$ cat src/rtl/signature_test_controller.sv
// Built-in signature test sequencer: clears the CUT, sweeps an exhaustive stimulus count,
// compacts the CUT responses into a 16-bit signature and compares it with a golden value.
module signature_test_controller #(
  parameter int STIM_W     = 8,
  parameter int CUT_LAT    = 1,
  parameter int CLR_CYCLES = 2
) (
  input  logic        clk,
  input  logic        clear,
  input  logic        start,
  input  logic [7:0]  seed,
  input  logic [15:0] golden_sig,
  input  logic [7:0]  cct_output,
  output logic [7:0]  stimulus,
  output logic        cut_clear,
  output logic        busy,
  output logic        done,
  output logic        pass,
  output logic [15:0] signature
);

  localparam int SAMPLES = 1 << STIM_W;
  localparam int RUN_LEN = CUT_LAT + SAMPLES;

  localparam logic [7:0] STIM_MAX   = 8'(SAMPLES - 1);
  localparam logic [9:0] RUN_LAST   = 10'(RUN_LEN - 1);
  localparam logic [9:0] LAT_CNT    = 10'(CUT_LAT);
  localparam logic [3:0] PRIME_LAST = 4'(CLR_CYCLES - 1);

  typedef enum logic [1:0] {
    IDLE,
    PRIME,
    RUN,
    CHECK
  } state_t;

  state_t      state;
  logic [7:0]  seed_q;
  logic [15:0] golden_q;
  logic [3:0]  prime_cnt;
  logic [9:0]  run_cnt;
  logic [7:0]  comp_sum;

  always_comb begin
    comp_sum = signature[7:0] + (seed_q ^ cct_output);
  end

  // run_cnt counts RUN cycles; the first CUT_LAT of them only fill the CUT pipeline.
  always_ff @(posedge clk) begin
    if (clear) begin
      state     <= IDLE;
      stimulus  <= 8'h00;
      signature <= 16'h0000;
      busy      <= 1'b0;
      done      <= 1'b0;
      pass      <= 1'b0;
      cut_clear <= 1'b1;
      seed_q    <= 8'h00;
      golden_q  <= 16'h0000;
      prime_cnt <= 4'd0;
      run_cnt   <= 10'd0;
    end else begin
      done <= 1'b0;
      case (state)
        IDLE: begin
          cut_clear <= 1'b0;
          if (start) begin
            seed_q    <= seed;
            golden_q  <= golden_sig;
            signature <= 16'h0000;
            stimulus  <= 8'h00;
            pass      <= 1'b0;
            busy      <= 1'b1;
            cut_clear <= 1'b1;
            prime_cnt <= 4'd0;
            state     <= PRIME;
          end
        end
        PRIME: begin
          if (prime_cnt == PRIME_LAST) begin
            cut_clear <= 1'b0;
            run_cnt   <= 10'd0;
            state     <= RUN;
          end else begin
            prime_cnt <= prime_cnt + 4'd1;
          end
        end
        RUN: begin
          if (stimulus != STIM_MAX) begin
            stimulus <= stimulus + 8'd1;
          end
          if (run_cnt >= LAT_CNT) begin
            signature <= {signature[14:8], comp_sum, signature[15]};
          end
          if (run_cnt == RUN_LAST) begin
            state <= CHECK;
          end else begin
            run_cnt <= run_cnt + 10'd1;
          end
        end
        CHECK: begin
          pass  <= (signature == golden_q);
          done  <= 1'b1;
          busy  <= 1'b0;
          state <= IDLE;
        end
        default: state <= IDLE;
      endcase
    end
  end

endmodule

$ cat config.mk
export PLATFORM = asap7
export DESIGN_NAME = signature_test_controller
export DESIGN_NICKNAME = d
export VERILOG_FILES = /design/src/rtl/signature_test_controller.sv
export SDC_FILE = /design/constraint.sdc
export NUM_CORES = 1
export LEC_CHECK = 0
export BUFFER_PORTS_ARGS = -buffer_cell BUFx2_ASAP7_75t_R
export CORE_ASPECT_RATIO = 1.5
export CORE_MARGIN = 1
export CORE_UTILIZATION = 45
export CORNER = BC
export CTS_BUF_LIST = BUFx4_ASAP7_75t_R
export DETAILED_ROUTE_END_ITERATION = 8
export PLACE_DENSITY = 0.75
export SLEW_MARGIN = 40
export SYNTH_ARGS = -nofsm -noshare
export SYNTH_HDL_FRONTEND = slang
export SYNTH_SLANG_ARGS = --single-unit
$ cat constraint.sdc
# times in ps, capacitances in fF
create_clock -name clk -period 230 [get_ports clk]
set_clock_uncertainty 20 [all_clocks]
set_input_delay 46 -clock clk [delete_from_list [all_inputs] [get_ports clk]]
set_output_delay 46 -clock clk [all_outputs]
set_load 5 [all_outputs]
# --- Word level (Yosys, flattened, before mapping) ---
# Cells that the tools add are included.
word_totals:
  output_inout_bits: 28
  wordCells: 68
  ff_bits: 68
op_classes:
  mux: 24
  magnitude_cmp: 1
  bitwise: 1
  n_eq_ne: 14
  n_addsub: 4
  n_reduce_logical: 13
ops:
  columns: ["operator", "n"]
  rows:
  - ["$mux W16", 2]
  - ["$pmux W16 S2", 1]
  - ["$mux W10", 2]
  - ["$pmux W10 S2", 1]
  - ["$eq A16 B16 Y1", 1]
  - ["$mux W8", 2]
  - ["$pmux W8 S2", 1]
  - ["$reduce_and A3 Y1", 5]
  - ["$ne A2 B2 Y1 const B", 7]
  - ["$add A10 B1 Y10 const B", 1]
  - ["$eq A10 B9 Y1 const B", 1]
  - ["$ge A10 B1 Y1 const B", 1]
  - ["$add A8 B1 Y8 const B", 1]
  - ["$add A8 B8 Y8", 1]
  - ["$mux W4", 2]
  - ["$ne A8 B8 Y1 const B", 1]
  - ["$pmux W2 S4", 1]
  - ["$pmux W4 S2", 1]
  - ["$reduce_bool A2 Y1", 4]
  - ["$xor A8 B8 Y8", 1]
  - ["$mux W2", 3]
  - ["$pmux W1 S2", 3]
  - ["$reduce_and A2 Y1", 3]
  - ["$mux W1", 5]
  - ["other kinds (5)", 6]

# --- Longest topological paths before layout ---
# Gate-level depths: netlist of run 1.
logic_depth:
  ltp_word: 4
  ltp_mapped: 8
  mapped_depth_nobuf: 8

# --- Least setup slack after synthesis of run 1 ---
# No wires, ideal clock.
synth_timing:
  kind: "input to register"
  start: "input port cct_output[0]"
  end: "register signature[7]"
  path_slack_ps: -23.3
  setup_time_ps: 15.1
  t_required_ps: 194.9
  t_arrival_ps: 218.2
  cell_stages: 8
  path_cell_list: "XOR2x2 > NOR2x1 > FAx1 > MAJx2 > MAJx2 > OA21x2 > AND4x1 > OA31x2"
synth_between:
  elab_chain_cells: 4
synth_rtl:
  columns: ["item", "line_no", "rtl"]
  rows:
  - ["start: declaration", "13", "input logic [7:0] cct_output,"]
  - ["$xor A8 B8 Y8", "45", "comp_sum = signature[7:0] + (seed_q ^ cct_output);"]
  - ["$add A8 B8 Y8", "45", null]
  - ["$mux W16", "92", "if (run_cnt >= LAT_CNT) begin"]
  - ["$pmux W16 S2", "64", "case (state)"]
  - ["end signal: assignment", "93", "signature <= {signature[14:8], comp_sum, signature[15]};"]
  - ["end: declaration", "19", "output logic [15:0] signature"]
# No other way between the ends. The select of a mux whose other input is x is not followed.
# A chain may end at the register's enable or synchronous reset.

# --- Worst setup path after layout of run 1 ---
layout_timing:
  start: "register seed_q[0]"
  end: "register signature[7]"
layout_between:
  elab_chain_cells: 4
layout_rtl:
  columns: ["item", "line_no", "rtl"]
  rows:
  - ["start: declaration", "38", "logic [7:0] seed_q;"]
  - ["start signal: assignment", "58", "seed_q <= 8'h00;"]
  - ["start signal: assignment", "68", "seed_q <= seed;"]
  - ["$xor A8 B8 Y8", "45", null]
  - ["$add A8 B8 Y8", "45", null]
  - ["$mux W16", "92", null]
  - ["$pmux W16 S2", "64", null]
# No other way between the ends. The select of a mux whose other input is x is not followed.

==> impl_metrics.env, run 1 <==
export IMPL_status="finished, violations left"
export IMPL_failed_checks="setup timing"
export IMPL_max_cap_violations=0
export IMPL_clock_path_buffers=2
export IMPL_hold_path_class="input port to flop"
export IMPL_synth_seq_area_share=0.369
export IMPL_ios=63
export IMPL_initial_utilization=0.459
export IMPL_tightest_slew_ps=53.3
export IMPL_critPathRequiredTime_ps=249
export IMPL_finalCriticalPeriod_ps=238
export IMPL_drtIter0Drc=115
export IMPL_core_area_um2=117
export IMPL_grt_max_degree=26
export IMPL_fin_crit_sh=1.04
export IMPL_clkLatencyLatePin_ps=47
export IMPL_setup_ws_ps=-8.15
export IMPL_root_buffer="BUFx4"
export IMPL_startpoint="seed_q[0]$_SDFFE_PP0P_"
export IMPL_drc=0
export IMPL_synthDistinctLibCells=39
export IMPL_wl_m4_um=60
export IMPL_syn_to_final_growth_pct=23.1
export IMPL_port_buffers=62
export IMPL_diodes=0
export IMPL_endpoint_kind="flop"
export IMPL_critical_path_class="flop to flop"
export IMPL_cts_tree="done"
export IMPL_num_rows=49
export IMPL_timing_hold_ws_ps=2.36
export IMPL_ys_warn_count=1
export IMPL_async_reset_ff_frac=0
export IMPL_switching_share=0.288
export IMPL_grt_pass1_wl_mm=1.79
export IMPL_viasPerCell=6.31
export IMPL_syn_area_um2=53.8
export IMPL_crit_arrival_ps=257
export IMPL_synth_fp_nets=445
export IMPL_cts_max_level=3
export IMPL_fp_dieH_um=15.4
export IMPL_syn_avg_cell_area_um2=0.131
export IMPL_m3_length_um=609
export IMPL_rsz0062_at_grt="true"
export IMPL_p_leak_nw=45.8
export IMPL_cts_buffers_inserted=9
export IMPL_die_x_um=10.9
export IMPL_fin_setup_tns_ps=-8.15
export IMPL_maxSlewHeadroom=0.833
export IMPL_worstHoldStart="clear"
export IMPL_dieArea_um2=168
export IMPL_pwr_share_seq=0.492
export IMPL_final_nets=558
export IMPL_p_comb_frac=0.210
export IMPL_syn_instance_count=409
export IMPL_wl_per_cell_um=1.75
export IMPL_finalSetupViolations=1
export IMPL_path_max_fanout=2
export IMPL_gp_congestion=0.553
export IMPL_dpl_hpwl_um=840
export IMPL_powerDensity_nw_per_um2=14900
export IMPL_startpoint_type="flop"
export IMPL_switchingPower_uw=284
export IMPL_dr_pass1_iters=3
export IMPL_pwr_share_clk=0.298
export IMPL_grt_overflow=0
export IMPL_vias=3944
export IMPL_fin_util=0.565
export IMPL_routed_wirelength_mm=1.09
export IMPL_wl_m2_um=381
export IMPL_final_max_slew_viol_count=0
export IMPL_p_int_uw=701
export IMPL_grt_usage=0.0826
export IMPL_drive_gt1_frac=0.518
export IMPL_timing_fmax_mhz=4200
export IMPL_detail_route_antenna_nets=0
export IMPL_rr_startpoint="seed_q[0]$_SDFFE_PP0P_"
export IMPL_ir_worst_vdd_mv=4.29
export IMPL_synth_seq_cells=68
export IMPL_clkSinkCount=68
export IMPL_grt_pass1_vias=3951
export IMPL_finalHoldViolCount=0
export IMPL_clkSlewWorstSetupHoldPaths_ps=18
export IMPL_synth_ff_type="DFFHQNx1"
-- cell type report --
cell class,instances,area [um^2]
clock buffer,10,1.02
clock inverter,6,0.481
fill,630,51.0
inverter,46,2.11
multi-input combinational,275,30.3
sequential,68,19.8
tap,98,2.86
timing repair buffer,122,9.59
-- sequential cells by signal, indices dropped and copies added (netlist names) --
| signal | flops |
|---|---|
| golden_q | 16 |
| state | 2 |
| pass | 1 |
| cut_clear | 1 |
| signature | 16 |
| prime_cnt | 4 |
| run_cnt | 10 |
| busy | 1 |
| stimulus | 8 |
| seed_q | 8 |
| done | 1 |
-- cell families after synthesis --
kind of cell | after synthesis | synth area share
flip-flops | 68 | 0.369
XOR/XNOR | 31 | 0.0925
AO/OA/AOI/OAI | 95 | 0.208
AND/OR/NAND/NOR | 145 | 0.251
adder cells (fa/ha/maj) | 4 | 0.0111
buffers and inverters | 66 | 0.0692
-- Yosys cell counts (3+ instances only) --
| cell | instances | share of area |
|---|---|---|
| OR3x1 | 8 | 0.013 |
| AOI211x1 | 3 | 0.0098 |
| OR3x4 | 4 | 0.0098 |
| XNOR2x2 | 8 | 0.024 |
| DFFHQNx1 | 68 | 0.37 |
| OR2x2 | 10 | 0.016 |
| OR4x1 | 5 | 0.0095 |
| MAJx2 | 3 | 0.0073 |
| AO32x1 | 3 | 0.0065 |
| XOR2x2 | 23 | 0.069 |
| AOI21x1 | 3 | 0.0065 |
| AND4x1 | 6 | 0.011 |
| NAND2x1 | 35 | 0.057 |
| AND3x1 | 32 | 0.052 |
| OR3x2 | 3 | 0.0057 |
| OA21x2 | 20 | 0.038 |
| NOR2x1 | 6 | 0.0098 |
| OA211x2 | 28 | 0.061 |
| INVx1 | 45 | 0.037 |
| AND2x2 | 26 | 0.042 |
| BUFx2 | 18 | 0.024 |
| OAI21x1 | 9 | 0.020 |
| AO21x1 | 17 | 0.028 |
| OR5x1 | 5 | 0.011 |
-- critical path: stages, from the launching register on --
cell and delay [ps]:
DFFHQNx1 42, XOR2x2 31, NOR2x2 10, FAx1 24
MAJx2 23, MAJx2 19, OA21x2 18, AND4x1 22
OA31x2 20
-- what timing repair did --
| action | 4_1_cts | 5_1_grt |
|---|---|---|
| endpoints found under the hold margin | 24 | 0 |
| hold buffers | 24 | 0 |
| endpoints found under the setup margin | 3 | 5 |
| pin swaps | 0 | 2 |
| setup buffers | 0 | 3 |
| gates resized for setup | 1 | 2 |
-- per-layer routing --
layer,track usage,up-vias,part of all wire
M1,-,1629,-
M2,0.159,2089,0.35
M3,0.189,178,0.56
M4,0.0198,48,0.055
M5,0.0301,0,0.038
M6,0,0,0
M7,0,-,0
-- final timing paths --
kind | endpoint | slack, ps | depth (start not counted)
setup / recovery | signature[7]$_SDFFE_PP0P_ | -8 | 8
hold / removal | run_cnt[0]$_SDFFE_PP0P_ | 2 | 3
setup reg to reg | signature[7]$_SDFFE_PP0P_ | -8 | 8
hold reg to reg | stimulus[6]$_SDFFE_PP0P_ | 24 | 1
-- power groups by stage --
| stage | registers (mW) | logic [mW] | clock network, mW |
|---|---|---|---|
| CTS | 0.485 | 0.206 | 0.298 |
| global route | 0.485 | 0.216 | 0.309 |
| global placement | 0.501 | 0.195 | 0 |
| detailed placement | 0.501 | 0.196 | 0 |
| finish | 0.485 | 0.207 | 0.293 |
| floorplan | 0.500 | 0.156 | 0 |
-- placed cells by master (no fill, tap or decap), types with 4 or more instances in the layout --
cell / synthesis / layout
NAND2x1: 35 / 35
OR5x1: 5 / 5
BUFx2: 18 / 86
INVx1: 45 / 45
OR4x1: 5 / 5
BUFx3: 0 / 33
OAI21x1: 9 / 9
AND4x1: 6 / 6
XNOR2x2: 8 / 8
NOR2x1: 6 / 5
OA211x2: 28 / 28
XOR2x2: 23 / 23
OR3x1: 8 / 8
OA21x2: 20 / 20
AND3x1: 32 / 32
AO21x1: 17 / 16
OR3x4: 4 / 4
OR2x2: 10 / 10
BUFx4: 0 / 10
AND2x2: 26 / 26
DFFHQNx1: 68 / 67
-- through the flow --
step                cell area (um^2)  cells  power [mW]  setup WS, ps
floorplan                       53.8    409       0.655         -12.0
global placement                62.6    582       0.696         -27.6
detailed placement              62.6    582       0.697         -30.3
CTS                             65.9    622       0.989         -11.4
global route                    66.2    625        1.01         -13.5
finish                          66.2    625       0.985         -8.15
(Power assumes the default switching activity.)
==> run 2: changes to the inputs <==
--- a/config.mk
+++ b/config.mk
@@ -8,11 +8,12 @@
 export BUFFER_PORTS_ARGS = -buffer_cell BUFx2_ASAP7_75t_R
 export CORE_ASPECT_RATIO = 1.5
 export CORE_MARGIN = 1
-export CORE_UTILIZATION = 45
+export CORE_UTILIZATION = 35
 export CORNER = BC
 export CTS_BUF_LIST = BUFx4_ASAP7_75t_R
 export DETAILED_ROUTE_END_ITERATION = 8
-export PLACE_DENSITY = 0.75
+export PLACE_DENSITY = 0.63
+export RECOVER_POWER = 100
 export SLEW_MARGIN = 40
 export SYNTH_ARGS = -nofsm -noshare
 export SYNTH_HDL_FRONTEND = slang
==> run 2 against run 1 <==
Compared with the run above: the flow still finishes with violations (setup timing); clock power is 9.9% lower; setup slack lost 0.29 ps; global-route usage shrank 1.6 points; design area is 0.11% lower; wire length grew 1.6%; flip-flop and latch count is the same; hold slack improved by 5.2 ps; total power fell by 3.1%; critical path depth unchanged; clock-buffer cell count unchanged.
==> impl_metrics.env, run 2 (synthesis gave the netlist of run 1 again) <==
export IMPL_path_max_fanout=2
export IMPL_finalSetupViolations=14
export IMPL_layout_common_cells="BUFx2, DFFHQNx1, INVx1, NAND2x1, AND3x1"
export IMPL_grt_overflow=0
export IMPL_rr_startpoint="seed_q[0]$_SDFFE_PP0P_"
export IMPL_drc=0
export IMPL_fin_crit_sh=1.04
export IMPL_fin_cells=636
export IMPL_rsz0062_at_grt="true"
export IMPL_crit_arrival_ps=257
export IMPL_final_area_um2=66.1
export IMPL_final_nets=559
export IMPL_ir_worst_vdd_mv=4.43
export IMPL_gp_congestion=0.547
export IMPL_cts_buffers_inserted=9
export IMPL_rr_worst_depth=8
export IMPL_clkLatencyLatePin_ps=47
export IMPL_hold_path_class="input port to flop"
export IMPL_hold_depth=3
export IMPL_p_leak_nw=45.0
export IMPL_worstHoldStart="clear"
export IMPL_vias=3958
export IMPL_diodes=0
export IMPL_startpoint_type="flop"
export IMPL_dieArea_um2=208
export IMPL_critPathRequiredTime_ps=249
export IMPL_regToRegSetupSlack_ps=-8
export IMPL_final_max_slew_viol_count=0
export IMPL_dpl_hpwl_um=872
export IMPL_die_x_um=12.1
export IMPL_grt_max_degree=33
export IMPL_initial_utilization=0.360
export IMPL_timing_fmax_mhz=4190
export IMPL_drive_gt1_frac=0.511
export IMPL_tightest_slew_ps=64.9
export IMPL_timing_hold_ws_ps=7.54
export IMPL_placed_cell_area_um2=63.2
export IMPL_drtIter0Drc=114
export IMPL_root_buffer="BUFx4"
export IMPL_min_to="stimulus[6]$_SDFFE_PP0P_"
export IMPL_critical_path_class="flop to flop"
export IMPL_grt_pass1_wl_mm=1.83
export IMPL_dr_pass1_iters=3
export IMPL_clkSlewWorstSetupHoldPaths_ps=17
export IMPL_failed_checks="setup timing"
export IMPL_dp_cells=596
export IMPL_endpoint_kind="flop"
export IMPL_dp_worst_setup_slack_ps=-29.7
export IMPL_final_common_cell="BUFx2"
export IMPL_status="finished, violations left"
export IMPL_timing_rr_end="signature[7]$_SDFFE_PP0P_"
export IMPL_max_cap_violations=0
export IMPL_num_rows=55
export IMPL_ios=63
export IMPL_wl_per_cell_um=1.75
export IMPL_viasPerCell=6.22
export IMPL_maxSlewHeadroom=0.797
export IMPL_clock_path_buffers=2
export IMPL_routed_wirelength_mm=1.11
export IMPL_detail_route_antenna_nets=0
export IMPL_grt_pass1_vias=3968
export IMPL_fp_dieH_um=17.2
export IMPL_core_area_um2=149
export IMPL_powerDensity_nw_per_um2=14400
export IMPL_finalHoldViolCount=0
export IMPL_n_fill_cell=788
export IMPL_syn_to_final_growth_pct=23.0
export IMPL_cts_max_level=3
export IMPL_clkSinkCount=68
export IMPL_grt_usage=0.0670
export IMPL_fin_util=0.443
export IMPL_reg_top3="golden_q: 16 flops, signature: 16 flops, run_cnt: 10 flops"
export IMPL_finalCriticalPeriod_ps=238
export IMPL_cts_tree="done"
export IMPL_port_buffers=62
export IMPL_setup_ws_ps=-8.44
run 2: changes by cell type in the layout (fill, tap and decap cells not counted), moves of 2 or more:
cell	before	now
INVx2	2	4
INVx4	2	0
BUFx2	86	98
BUFx3	33	22
run 2: worst max-delay path by stage:
stage | start | to | slack [ps]
5_1_grt | seed_q[0]$_SDFFE_PP0P_ | signature[7]$_SDFFE_PP0P_ | -15
3_5_place_dp | cct_output[0] | signature[7]$_SDFFE_PP0P_ | -30
4_1_cts | seed_q[0]$_SDFFE_PP0P_ | signature[7]$_SDFFE_PP0P_ | -9
3_3_place_gp | cct_output[0] | signature[7]$_SDFFE_PP0P_ | -28
6_report | seed_q[0]$_SDFFE_PP0P_ | signature[7]$_SDFFE_PP0P_ | -8
2_1_floorplan | cct_output[0] | signature[7]$_SDFFE_PP0P_ | -12
run 2: power breakdown:
group | switching (mW) | internal (mW)
Combinational | 0.0935 | 0.112
Clock | 0.155 | 0.109
Sequential | 0.0149 | 0.470
Total | 0.263 | 0.691
run 2: through the flow:
| step | total power [mW] | TNS [ps] |
|---|---|---|
| CTS | 0.961 | -9.43 |
| detailed placement | 0.699 | -63.7 |
| finish | 0.954 | -37.9 |
| global placement | 0.698 | -56.3 |
| floorplan | 0.655 | -14.9 |
| global route | 0.980 | -147 |
run 2: final cells by class:
class | instances | area (um^2) | share of cell area
Clock buffer | 10 | 1.02 | 0.0154
Clock inverter | 4 | 0.233 | 0.00353
Inverter | 46 | 2.11 | 0.0320
Multi-Input combinational cell | 275 | 30.3 | 0.458
Sequential cell | 68 | 19.8 | 0.300
Tap cell | 110 | 3.21 | 0.0485
Timing Repair Buffer | 123 | 9.46 | 0.143
run 2: timing repair:
item,4_1_cts,5_1_grt
setup buffers,0,1
hold buffers,25,0
endpoints found under the hold margin,27,0
pin swaps,1,1
setup endpoints to repair,1,9
gates resized for setup,1,1
run 2: layer usage:
layer  GRT usage  wire length [um]  vias up
M3         0.146               598      142
M1             -                 -     1629
M2         0.132               404     2132
M5        0.0266                54        0
M6             0                 0        0
M7             0                 0        -
M4        0.0185                55       55
run 2: critical path: stages, from the launching register on:
cell      delay (ps)
DFFHQNx1          41
XOR2x2            31
NOR2x2            11
FAx1              25
MAJx2             22
MAJx2             19
OA21x2            17
AND4x1            22
OA31x2            19
